## config.mk

```make
export PLATFORM = asap7
export DESIGN_NAME = enemy_snapshot_scanner
export DESIGN_NICKNAME = d
export VERILOG_FILES = /design/src/rtl/enemy_snapshot_scanner.sv
export SDC_FILE = /design/constraint.sdc
export NUM_CORES = 1
export LEC_CHECK = 0
export CORE_ASPECT_RATIO = 2
export CORE_MARGIN = 1
export CORE_UTILIZATION = 60
export CORNER = TC
export CTS_CLUSTER_SIZE = 8
export DETAILED_ROUTE_END_ITERATION = 10
export DONT_BUFFER_PORTS = 1
export GPL_TIMING_DRIVEN = 0
export PLACE_DENSITY_LB_ADDON = 0.25
export SLEW_MARGIN = 30
export SYNTH_ARGS = -nofsm -noshare
export SYNTH_HDL_FRONTEND = slang
export SYNTH_SLANG_ARGS = --single-unit
```

## constraint.sdc

```tcl
# times in ps, capacitances in fF
create_clock -name clk -period 2000 [get_ports clk]
set_clock_uncertainty 5 [all_clocks]
set_input_delay 400 -clock clk [delete_from_list [all_inputs] [get_ports clk]]
set_output_delay 400 -clock clk [all_outputs]
set_load 1 [all_outputs]
```

## src/rtl/enemy_snapshot_scanner.sv

```systemverilog
// Enemy-state bridge: a tear-free per-frame shadow of all enemy channels, a registered alive count,
// and a valid/ready scan port streaming alive enemies. Optional on-screen clipping: ENEMY_CLIP_EN.
module enemy_snapshot_scanner #(
    parameter int N_ENEMY = 17,
    parameter int XW      = 10,
    parameter int YW      = 10,
    parameter int SCR_W   = 640,
    parameter int SCR_H   = 480,
    localparam int IW     = (N_ENEMY > 1) ? $clog2(N_ENEMY) : 1,
    localparam int CW     = $clog2(N_ENEMY + 1)
) (
    input  logic                  clk,
    input  logic                  rst,
    input  logic                  frame_tick,
    input  logic [N_ENEMY*XW-1:0] fly_x,
    input  logic [N_ENEMY*YW-1:0] fly_y,
    input  logic [N_ENEMY-1:0]    fly_alive,
    output logic [N_ENEMY*XW-1:0] enemy_x,
    output logic [N_ENEMY*YW-1:0] enemy_y,
    output logic [N_ENEMY-1:0]    enemy_alive,
    output logic [CW-1:0]         alive_count,
    output logic                  snap_done,
    input  logic                  scan_start,
    output logic                  scan_valid,
    input  logic                  scan_ready,
    output logic [IW-1:0]         scan_idx,
    output logic [XW-1:0]         scan_x,
    output logic [YW-1:0]         scan_y,
    output logic                  scan_last,
    output logic                  scan_busy,
    output logic                  scan_done,
    output logic [1:0]            dbg_state
);
    // Scan handshake: an entry transfers on a clock edge where scan_valid && scan_ready; while
    // scan_valid is high and scan_ready low, scan_idx/x/y/last are held; scan_ready is ignored otherwise.
    localparam logic [1:0] S_IDLE = 2'd0;
    localparam logic [1:0] S_SCAN = 2'd1;
    localparam logic [1:0] S_DONE = 2'd2;
    localparam logic [IW:0] PTR_LAST = (IW + 1)'(N_ENEMY - 1);

    if (N_ENEMY < 1 || N_ENEMY > 64 || SCR_W < 1 || SCR_H < 1) begin : g_bad_param
        $error("enemy_snapshot_scanner: parameter out of range");
    end

    logic [1:0]            state_q, state_d;
    logic [IW:0]           ptr_q, ptr_d;
    logic                  pending_q, pending_d;
    logic                  defer_q, defer_d;
    logic                  snap_pend_q;
    logic                  snap_done_q;
    logic [N_ENEMY*XW-1:0] enemy_x_q;
    logic [N_ENEMY*YW-1:0] enemy_y_q;
    logic [N_ENEMY-1:0]    enemy_alive_q, alive_d;
    logic [CW-1:0]         alive_count_q, count_d;
    logic                  snap_take;
    logic                  ptr_in, cur_alive, more_above;
    logic [IW-1:0]         ptr_idx;

    always_comb begin
        state_d    = state_q;
        ptr_d      = ptr_q;
        defer_d    = 1'b0;
        ptr_in     = (ptr_q <= PTR_LAST);
        ptr_idx    = ptr_q[IW-1:0];
        cur_alive  = ptr_in && enemy_alive_q[ptr_idx];
        more_above = 1'b0;
        for (int i = 0; i < N_ENEMY; i++) begin
            if (i > int'(ptr_q) && enemy_alive_q[i]) more_above = 1'b1;
        end
        case (state_q)
            S_IDLE: begin
                // A start coinciding with a tick waits one cycle so it scans the fresh snapshot.
                if (defer_q) begin
                    state_d = S_SCAN;
                    ptr_d   = '0;
                end else if (scan_start && frame_tick) begin
                    defer_d = 1'b1;
                end else if (scan_start) begin
                    state_d = S_SCAN;
                    ptr_d   = '0;
                end
            end
            S_SCAN: begin
                if (!ptr_in) begin
                    state_d = S_DONE;
                end else if (cur_alive) begin
                    if (scan_ready) begin
                        ptr_d = ptr_q + 1'b1;
                        if (!more_above) state_d = S_DONE;
                    end
                end else begin
                    ptr_d = ptr_q + 1'b1;
                    if (ptr_q == PTR_LAST) state_d = S_DONE;
                end
            end
            S_DONE: begin
                state_d = S_IDLE;
                ptr_d   = '0;
            end
            default: begin
                state_d = S_IDLE;
                ptr_d   = '0;
            end
        endcase
    end

    always_comb begin
        snap_take = ((state_q == S_IDLE) && frame_tick && !defer_q) ||
                    ((state_q == S_DONE) && (pending_q || frame_tick));
        pending_d = pending_q;
        if (snap_take) pending_d = 1'b0;
        else if (frame_tick && ((state_q != S_IDLE) || defer_q)) pending_d = 1'b1;
        alive_d = fly_alive;
`ifdef ENEMY_CLIP_EN
        for (int i = 0; i < N_ENEMY; i++) begin
            alive_d[i] = fly_alive[i] && (int'(fly_x[i*XW +: XW]) < SCR_W) &&
                         (int'(fly_y[i*YW +: YW]) < SCR_H);
        end
`endif
        count_d = '0;
        for (int i = 0; i < N_ENEMY; i++) begin
            count_d = count_d + CW'(enemy_alive_q[i]);
        end
    end

    always_ff @(posedge clk or posedge rst) begin
        if (rst) begin
            state_q       <= S_IDLE;
            ptr_q         <= '0;
            pending_q     <= 1'b0;
            defer_q       <= 1'b0;
            snap_pend_q   <= 1'b0;
            snap_done_q   <= 1'b0;
            enemy_x_q     <= '0;
            enemy_y_q     <= '0;
            enemy_alive_q <= '0;
            alive_count_q <= '0;
        end else begin
            state_q     <= state_d;
            ptr_q       <= ptr_d;
            pending_q   <= pending_d;
            defer_q     <= defer_d;
            snap_pend_q <= snap_take;
            snap_done_q <= snap_pend_q;
            if (snap_take) begin
                enemy_x_q     <= fly_x;
                enemy_y_q     <= fly_y;
                enemy_alive_q <= alive_d;
            end
            if (snap_pend_q) alive_count_q <= count_d;
        end
    end

    always_comb begin
        enemy_x     = enemy_x_q;
        enemy_y     = enemy_y_q;
        enemy_alive = enemy_alive_q;
        alive_count = alive_count_q;
        snap_done   = snap_done_q;
        scan_busy   = (state_q != S_IDLE);
        scan_done   = (state_q == S_DONE);
        dbg_state   = state_q;
        scan_valid  = (state_q == S_SCAN) && cur_alive;
        scan_last   = scan_valid && !more_above;
        scan_idx    = scan_valid ? ptr_idx : '0;
        scan_x      = scan_valid ? enemy_x_q[ptr_idx*XW +: XW] : '0;
        scan_y      = scan_valid ? enemy_y_q[ptr_idx*YW +: YW] : '0;
    end
endmodule

```

After elaboration in Yosys (flattened, before gate mapping)
Cells that the tools add are included.
{ "totals": {"in_bits": 362, "regBits": 374, "output_inout_bits": 394, "wordCells": 134} }
{ "classes": {"n_lt_le_gt_ge": 18, "n_reduce_logical": 34, "eq_ne": 10, "multipliers": 1, "shifts": 2, "n_mux": 42, "add_sub_neg": 17} }
{ "ops": {"columns": ["op", "count"], "rows": [
  ["indexed part select 170 x 10 -> 10 bit", 2],
  ["adder 5 x 1 -> 5 bit", 12],
  ["> comparator 4 x 6 -> 1 bit (first input constant)", 8],
  ["2-to-1 mux 6 bit", 6],
  ["> comparator 3 x 6 -> 1 bit (first input constant)", 4],
  ["logical AND 1 bit", 24],
  ["2-to-1 mux 1 bit", 22],
  ["2-to-1 mux 10 bit", 2],
  ["2-to-1 mux 2 bit", 8],
  ["> comparator 2 x 6 -> 1 bit (first input constant)", 2],
  ["!= test 4 bit (second input constant)", 3],
  ["case mux 6 bit (2 select lines)", 1],
  ["!= test 3 bit (second input constant)", 3],
  ["multiplier 5 x 3 -> 8 bit (second input constant)", 1],
  ["adder 6 x 1 -> 6 bit (second input constant)", 1],
  ["== test 6 x 5 -> 1 bit (second input constant)", 1],
  ["> comparator 1 x 6 -> 1 bit (first input constant)", 1],
  ["> comparator 5 x 6 -> 1 bit (first input constant)", 1],
  ["<= comparator 6 x 5 -> 1 bit (second input constant)", 1],
  ["less-than comparator 5 x 6 -> 1 bit (second input constant)", 1],
  ["adder 4 x 1 -> 5 bit", 1],
  ["binary-select mux 1 bit (select 5 bit)", 1],
  ["2-to-1 mux 5 bit", 1],
  ["AND reduction 5 bit", 1],
  ["12 further kinds", 16]
]} }

Logic depth before layout (Yosys ltp)
Gate-level depths: netlist (run 1).
{ "logic_depth": {"word_depth": 23, "depth_mapped": 15, "ltp_nobuf": 15} }

Worst setup path after synthesis (run 1)
No wires, ideal clock.
{ "synth_timing": {"path_kind": "reg2out", "start": "register ptr_q[1]", "end": "output scan_y[6]", "path_slack_ps": 1270.1, "required_ps": 1595.0, "arrival_time_ps": 324.9, "n_path_buf": 4, "path_stages_with_launch": 11, "path_cell_list": "DFFASRHQNx1 BUFx6f BUFx2 BUFx2 BUFx2 NOR2x1 AO21x1 AO222x2 AO21x1 OA21x2 OA21x2"} }
{ "synth_between": {"elab_chain_len": 5, "word_cells_on_any_way": 8, "cone_classes": "1 x mul; 1 x order compare; 1 x shift; 3 x mux; 2 x reduce/logical"} }
{ "synth_lines": {"columns": ["item", "line_no", "text"], "rows": [
  ["start, declared", "46", "logic [IW:0] ptr_q, ptr_d;"],
  ["start signal, assigned", "140", "ptr_q <= ptr_d;"],
  ["branches (longest 4 deep; another with multiplier 5 x 3 -> 8 bit)", null, null],
  ["2-to-1 mux 10 bit (*)", "167", "scan_y = scan_valid ? enemy_y_q[ptr_idx*YW +: YW] : '0;"],
  ["end, declared", "28", "output logic [YW-1:0] scan_y,"]
]} }
Every way passes the cells marked *. The select of a mux whose other input is x is not followed.

Final worst setup path (run 1)
{ "layout_timing": {"start": "register ptr_q[1]", "end": "output scan_y[4]"} }
Same word-level chain as after synthesis.

==> results of run 1 <==
## final cells by class
cell class | count | area (sq um) | share of cell area (%)
tap | 234 | 6.82 | 1.97
clock buffer | 54 | 16.4 | 4.76
clock inverter | 2 | 0.292 | 0.0844
sequential | 374 | 142 | 41.0
multi-input combinational | 1342 | 131 | 37.9
inverter | 388 | 17.0 | 4.92
buffer | 160 | 12.0 | 3.48
timing repair buffer | 10 | 4.02 | 1.16
tie | 374 | 16.4 | 4.73
## per-stage QoR
step	cell area [sq um]	std cells
after floorplan	318	2638
after global placement	325	2872
after detailed placement	329	2882
after CTS	346	2938
after global routing	346	2938
final	346	2938
## where the power goes
group	internal (W)	switching (W)	leakage, nW	total (W)
clock	0.000174	0.0000958	26.4	0.000270
combinational	0.000398	0.000466	162	0.000864
sequential	0.000395	0.0000672	70.0	0.000463
## cells in the final DEF (no fill, tap or decap), drive strengths merged, types with 2 or more instances in the layout
master / instances
AND3: 64
AO222: 2
OR4: 6
FA: 11
BUF: 224
DFFASRHQN: 374
INV: 390
MAJ: 2
AO21: 21
AND5: 2
AOI21: 2
OAI21: 5
NOR2: 14
OA211: 166
OR2: 358
TIEHI: 374
NAND2: 173
AND2: 19
XNOR2: 3
OA21: 407
OR3: 79
XOR2: 2
## flip-flops by register name (all words and copies together), names as in the netlist
| signal | count |
|---|---|
| ptr_q | 6 |
| snap_pend_q | 1 |
| snap_done | 1 |
| alive_count | 5 |
| dbg_state | 2 |
| enemy_alive | 17 |
| enemy_y | 170 |
| enemy_x | 170 |
| defer_q | 1 |
| pending_q | 1 |
## final timing paths
kind                                             from                    endpoint  cells past startpoint
setup reg to reg           enemy_alive[3]$_DFFE_PP0P_  alive_count[3]$_DFFE_PP0P_                     15
setup / recovery                 ptr_q[1]$_DFFE_PP0P_                   scan_y[4]                     10
min in group asynchronous                         rst    enemy_x[114]$_DFFE_PP0P_                      1
hold / removal             alive_count[4]$_DFFE_PP0P_  alive_count[4]$_DFFE_PP0P_                      1
hold reg to reg            alive_count[4]$_DFFE_PP0P_  alive_count[4]$_DFFE_PP0P_                      1
max in group asynchronous                         rst    enemy_y[125]$_DFFE_PP0P_                      5
## cells by family (layout without fill, tap and decap cells)
logic type | after synthesis | in the layout
AO/OA/AOI/OAI | 607 | 607
XOR/XNOR | 5 | 5
adder cells (fa/ha/maj) | 13 | 13
buffers and inverters | 548 | 614
flip-flops | 374 | 374
other | 1 | 374
AND/OR/NAND/NOR | 717 | 717
## metal layers
| layer | global-route usage [%] | wire (microns) |
|---|---|---|
| M4 | 13.0 | 2260 |
| M6 | 0 | 5 |
| M2 | 38.9 | 2660 |
| M7 | 0.310 | 17 |
| M5 | 10.1 | 893 |
| M3 | 43.5 | 5280 |
==> parameters.txt, run 1 <==
Parameter                              Value

Outcome
  Status    completed

Layout
  Layout-stage area growth over the synthesis result    14.6%
  Net count reported at finish    3075
  Antenna diode count    0
  Util after Layout    69.1%
  Fill count    2527
  Fraction of final layout cells sized beyond drive strength 1    43.9%

Clock network
  Root buffer cell    BUFx8_ASAP7_75t_R
  Deepest level of the CTS H-tree    2
  Clock transition at path regs    11 ps
  Clock latency on the worst-skew pair    102 ps
  Post_cts resized    0
  CTS sink count    374
  Max Root-Sink Buffers    3
  TritonCTS clock tree    done
  Post-CTS setup buffer count    0
  Total CTS buffers    52
  Number of hold buffers added after cts    0

Critical path
  Standard cell with the maximum stage delay on the critical path    BUFx2_ASAP7_75t_R
  Critical Path Start Type    flip-flop
  Worst path buffer plus inverter count    4
  Chain of cells forming the critical path    BUFx6f -> BUFx2 -> BUFx2 -> BUFx2 -> NAND2x1 -> OA211x2 -> OR3x1 -> AND3x1 -> OA21x2 -> OA21x2
  Worst EP required    1595 ps
  Cell class contributing the biggest share of worst-path delay    buffers and inverters
  Worst reg2reg setup slack    1346 ps
  Critical path start-end classification    reg2out
  Largest fanout on the critical path    10
  Worst path max stage delay    58 ps
  Kind of end point of the critical path    output pin
  Arrival time of data at the critical path endpoint    508 ps
  Most Frequent Cell on Critical Path    BUFx2_ASAP7_75t_R

Floorplan
  Initial core utilization    60.3%
  Floorplan die width    17.9 microns
  Die area    602 sq um
  Row cnt    117
  Die Height    33.7 microns
  Total I/O pin count    756
  CORE AREA    500 sq um

Synthesis
  Fraction of synthesis flops using an asynchronous set or reset pin    100%
  Part of the Yosys area used for sequential elements    47.0%
  Most used flip-flop cell after synthesis    DFFASRHQNx1_ASAP7_75t_R
  Number of cells produced by synthesis    2265
  Most repeated cell in the gate-level netlist after synthesis    OA21x2_ASAP7_75t_R
  Simple-gate share of the synthesized area    20.9%
  Top cells by area, synth    DFFASRHQNx1_ASAP7_75t_R (47%), OA21x2_ASAP7_75t_R (14%), OR2x2_ASAP7_75t_R (10%)
  Synthesis-stage register bit count    374
  Top-area cell type share of the netlist area    47.0%
  Area share of xor/xnor cells in the synthesized design    0.266%
  Compound-gate portion of the synthesized area    21.4%
  Synthesized area    302 sq um
  Dominant cell type by area after synthesis    DFFASRHQNx1_ASAP7_75t_R
  Largest family of logic cells by synthesized area    compound AO/OA/AOI/OAI gates
  Number of distinct library cells after synthesis    32
  Syn. warnings    1
  Syn_area_per_cell    0.133 sq um
  Arithmetic-cell share of the synthesized area counting full adders, half adders and majority gates    0.831%
  Top post-synthesis cells by count    OA21x2_ASAP7_75t_R (407), INVx1_ASAP7_75t_R (388), DFFASRHQNx1_ASAP7_75t_R (374)

Timing
  Unrepaired setup endpoints after global routing    no
  Share of the clock period used by the worst path    45.7%
  Slew at the pin closest to its max-slew limit    109 ps
  Time the worst path needs with I/O delays and setup    913 ps
  Upper clock frequency limit    1.10 GHz
  Fin worst setup slack    1087 ps
  Final setup violation count    0
  Final Hold Vio Count    0
  Worst hold slack    52.5 ps
  Final number of max-transition violations    0
  Total Negative Setup Slacks    0 ps
  Slew margin rel.    66.0%

Place
  Final weighted congestion in routability-driven placement    0.682
  Number of buffers inserted by port buffering    0
  Minimum setup slack after placement    1200 ps
  Detailed Place HPWL    9020 microns

GRT
  Global Route Usage Sum    21.3%
  Remaining global-route overflow    0
  Pin count of the biggest net entering global routing    47
  Wire length of the first global-routing pass    15000 microns
  Number of global-route vias before repair    21500

Route
  Detailed-route wire length    11100 microns
  Residual DRC count    0
  Total number of vias    24100
  Number of search-and-repair iterations in the first detailed-routing pass    4
  Routed Antenna Nets    0
  Average vias per placed instance    8.19
  Detailed router's first-iteration violation count    691
  Routed length per instance    3.78 microns

Power
  IR Drop Worst-Case VDD    4.18 mV
  Cell area power density    4620 nW/um^2
  Static leakage    259 nW
  Power consumption    0.00160 W

Job
  Max-cap violation count    0

Min path
  Min-delay worst type    reg2reg
Note: power is estimated with default switching activity, not from simulation.
==> run 2: changes to the inputs <==
- clock period: 2000 -> 890 ps (I/O delays scaled with it)
==> run 2 against run 1 <==
Non-clock buffer count fell by 5; clock-buffer cell count rose by 1; clock power rose by 130%.
==> parameters.txt, run 2 (synthesized netlist as in run 1, its figures left out) <==
Parameter                              Value

Outcome
  Status    completed

Place
  Number of buffers inserted by port buffering    0
  Detailed Place HPWL    8970 microns
  Post-Place Cells    2877
  Final weighted congestion in routability-driven placement    0.695

Clock network
  Post-CTS setup buffer count    0
  Total CTS buffers    52
  Max Root-Sink Buffers    3
  CTS sink count    374
  Number of hold buffers added after cts    0
  Deepest level of the CTS H-tree    2
  Clock latency on the worst-skew pair    100 ps
  Post_cts resized    0
  Root buffer cell    BUFx8_ASAP7_75t_R
  Clock transition at path regs    11 ps
  TritonCTS clock tree    done

Layout
  Util after Layout    68.9%
  Most common library cell in the layout ignoring fill and taps    OA21x2_ASAP7_75t_R
  Layout-stage area growth over the synthesis result    14.1%
  Count of non-filler cells in the finished layout    2933
  Leading cell types in the layout, fill and taps excluded    OA21x2_ASAP7_75t_R (407), INVx1_ASAP7_75t_R (387), DFFASRHQNx1_ASAP7_75t_R (374), TIEHIx1_ASAP7_75t_R (374), OR2x2_ASAP7_75t_R (358)
  Fraction of final layout cells sized beyond drive strength 1    43.8%
  Net count reported at finish    3070
  Antenna diode count    0

Critical path
  Standard cell with the maximum stage delay on the critical path    BUFx2_ASAP7_75t_R
  Worst path buffer plus inverter count    4
  Most Frequent Cell on Critical Path    BUFx2_ASAP7_75t_R
  Arrival time of data at the critical path endpoint    503 ps
  Cell class contributing the biggest share of worst-path delay    buffers and inverters
  Critical Path Start Type    flip-flop
  Largest fanout on the critical path    10
  Worst path max stage delay    59 ps
  Critical path start-end classification    reg2out
  Kind of end point of the critical path    output pin
  Worst EP required    707 ps
  Chain of cells forming the critical path    BUFx6f -> BUFx2 -> BUFx2 -> BUFx2 -> NAND2x1 -> OA211x2 -> OR3x1 -> AND3x1 -> OA21x2 -> OA21x2

Power
  Cell area power density    10400 nW/um^2
  Static leakage    256 nW
  Combinational group share of total power    54.0%
  Net load switching power    0.00141 W
  Switching share of power    39.2%
  Relative contribution of sequential cells to total power    28.9%
  IR Drop Worst-Case VDD    7.41 mV
  Share of total power in the clock network    17.1%
  Cell-internal power    0.00218 W

Job
  Max-cap violation count    0

Timing
  Share of the clock period used by the worst path    77.0%
  Upper clock frequency limit    1.46 GHz
  Worst hold slack    53.0 ps
  Final Hold Vio Count    0
  Final setup violation count    0
  Time the worst path needs with I/O delays and setup    686 ps
  Final number of max-transition violations    0
  Total Negative Setup Slacks    0 ps
  Slew margin rel.    45.4%
  Slew at the pin closest to its max-slew limit    175 ps
  Unrepaired setup endpoints after global routing    no

Route
  Average vias per placed instance    8.30
  Detailed-route wire length    11100 microns
  Routed length per instance    3.79 microns
  Total number of vias    24400
  Residual DRC count    0
  DR WL M3    5200 microns
  Number of search-and-repair iterations in the first detailed-routing pass    4
  Detailed router's first-iteration violation count    676
  Total length of routed M4 wires    2220 microns
  WL M2    2670 microns
  Routed Antenna Nets    0

GRT
  Wire length of the first global-routing pass    15100 microns
  Remaining global-route overflow    0
  Pin count of the biggest net entering global routing    79
  Number of global-route vias before repair    21700
  Global Route Usage Sum    21.4%

Floorplan
  Total I/O pin count    756
  Row cnt    117
  Initial core utilization    60.3%
  Die Height    33.7 microns
  Die area    602 sq um
  CORE AREA    500 sq um
  Floorplan die width    17.9 microns

Min path
  Min-delay worst type    reg2reg
-- run 2: changes by cell type in the layout (fill, tap and decap cells not counted) --
cell / before / now
BUFx24_ASAP7_75t_R: 7 / 5
CKINVDCx11_ASAP7_75t_R: 0 / 1
BUFx16f_ASAP7_75t_R: 51 / 49
INVx8_ASAP7_75t_R: 2 / 1
INVx4_ASAP7_75t_R: 1 / 0
-- run 2: cell type report --
type | instances | area [sq um]
Buffer | 160 | 12.0
Clock buffer | 55 | 16.8
Clock inverter | 1 | 0.379
Fill cell | 2532 | 156
Inverter | 388 | 17.1
Multi-Input combinational cell | 1342 | 131
Sequential cell | 374 | 142
Tap cell | 234 | 6.82
Tie cell | 374 | 16.4
Timing Repair Buffer | 5 | 2.19
-- run 2: metal layers --
metal | vias to the layer above | share of wire (%) | track usage [%]
M4 | 608 | 20 | 12.6
M2 | 12900 | 24 | 39.3
M1 | 7667 | - | -
M7 | - | 0.63 | 1.00
M6 | 18 | 0.036 | 0.0311
M5 | 28 | 8.4 | 10.7
M3 | 3174 | 47 | 42.9
-- run 2: worst paths after layout --
path / start / to / slack (ps) / cells past startpoint
max: ptr_q[1]$_DFFE_PP0P_ / scan_y[9] / 204 / 10
min: alive_count[4]$_DFFE_PP0P_ / alive_count[4]$_DFFE_PP0P_ / 53 / 1
max reg2reg: enemy_alive[3]$_DFFE_PP0P_ / alive_count[3]$_DFFE_PP0P_ / 230 / 15
min reg2reg: alive_count[4]$_DFFE_PP0P_ / alive_count[4]$_DFFE_PP0P_ / 53 / 1
max in group asynchronous: rst / enemy_y[160]$_DFFE_PP0P_ / 614 / 4
min in group asynchronous: rst / enemy_x[8]$_DFFE_PP0P_ / 57 / 1
-- run 2: stage by stage --
step	worst slack, ps	instance area (sq um)	power [W]
after floorplan	195	318	0.00258
after global placement	33.3	325	0.00294
after detailed placement	244	327	0.00295
after CTS	208	344	0.00356
after global routing	196	344	0.00367
final	204	344	0.00359
-- run 2: power groups by stage --
stage	Clock, W	Combinational, W	Sequential (W)
floorplan	0	0.00156	0.00102
global placement	0	0.00189	0.00105
detailed placement	0	0.00190	0.00104
CTS	0.000611	0.00192	0.00104
global route	0.000630	0.00199	0.00105
finish	0.000613	0.00194	0.00104
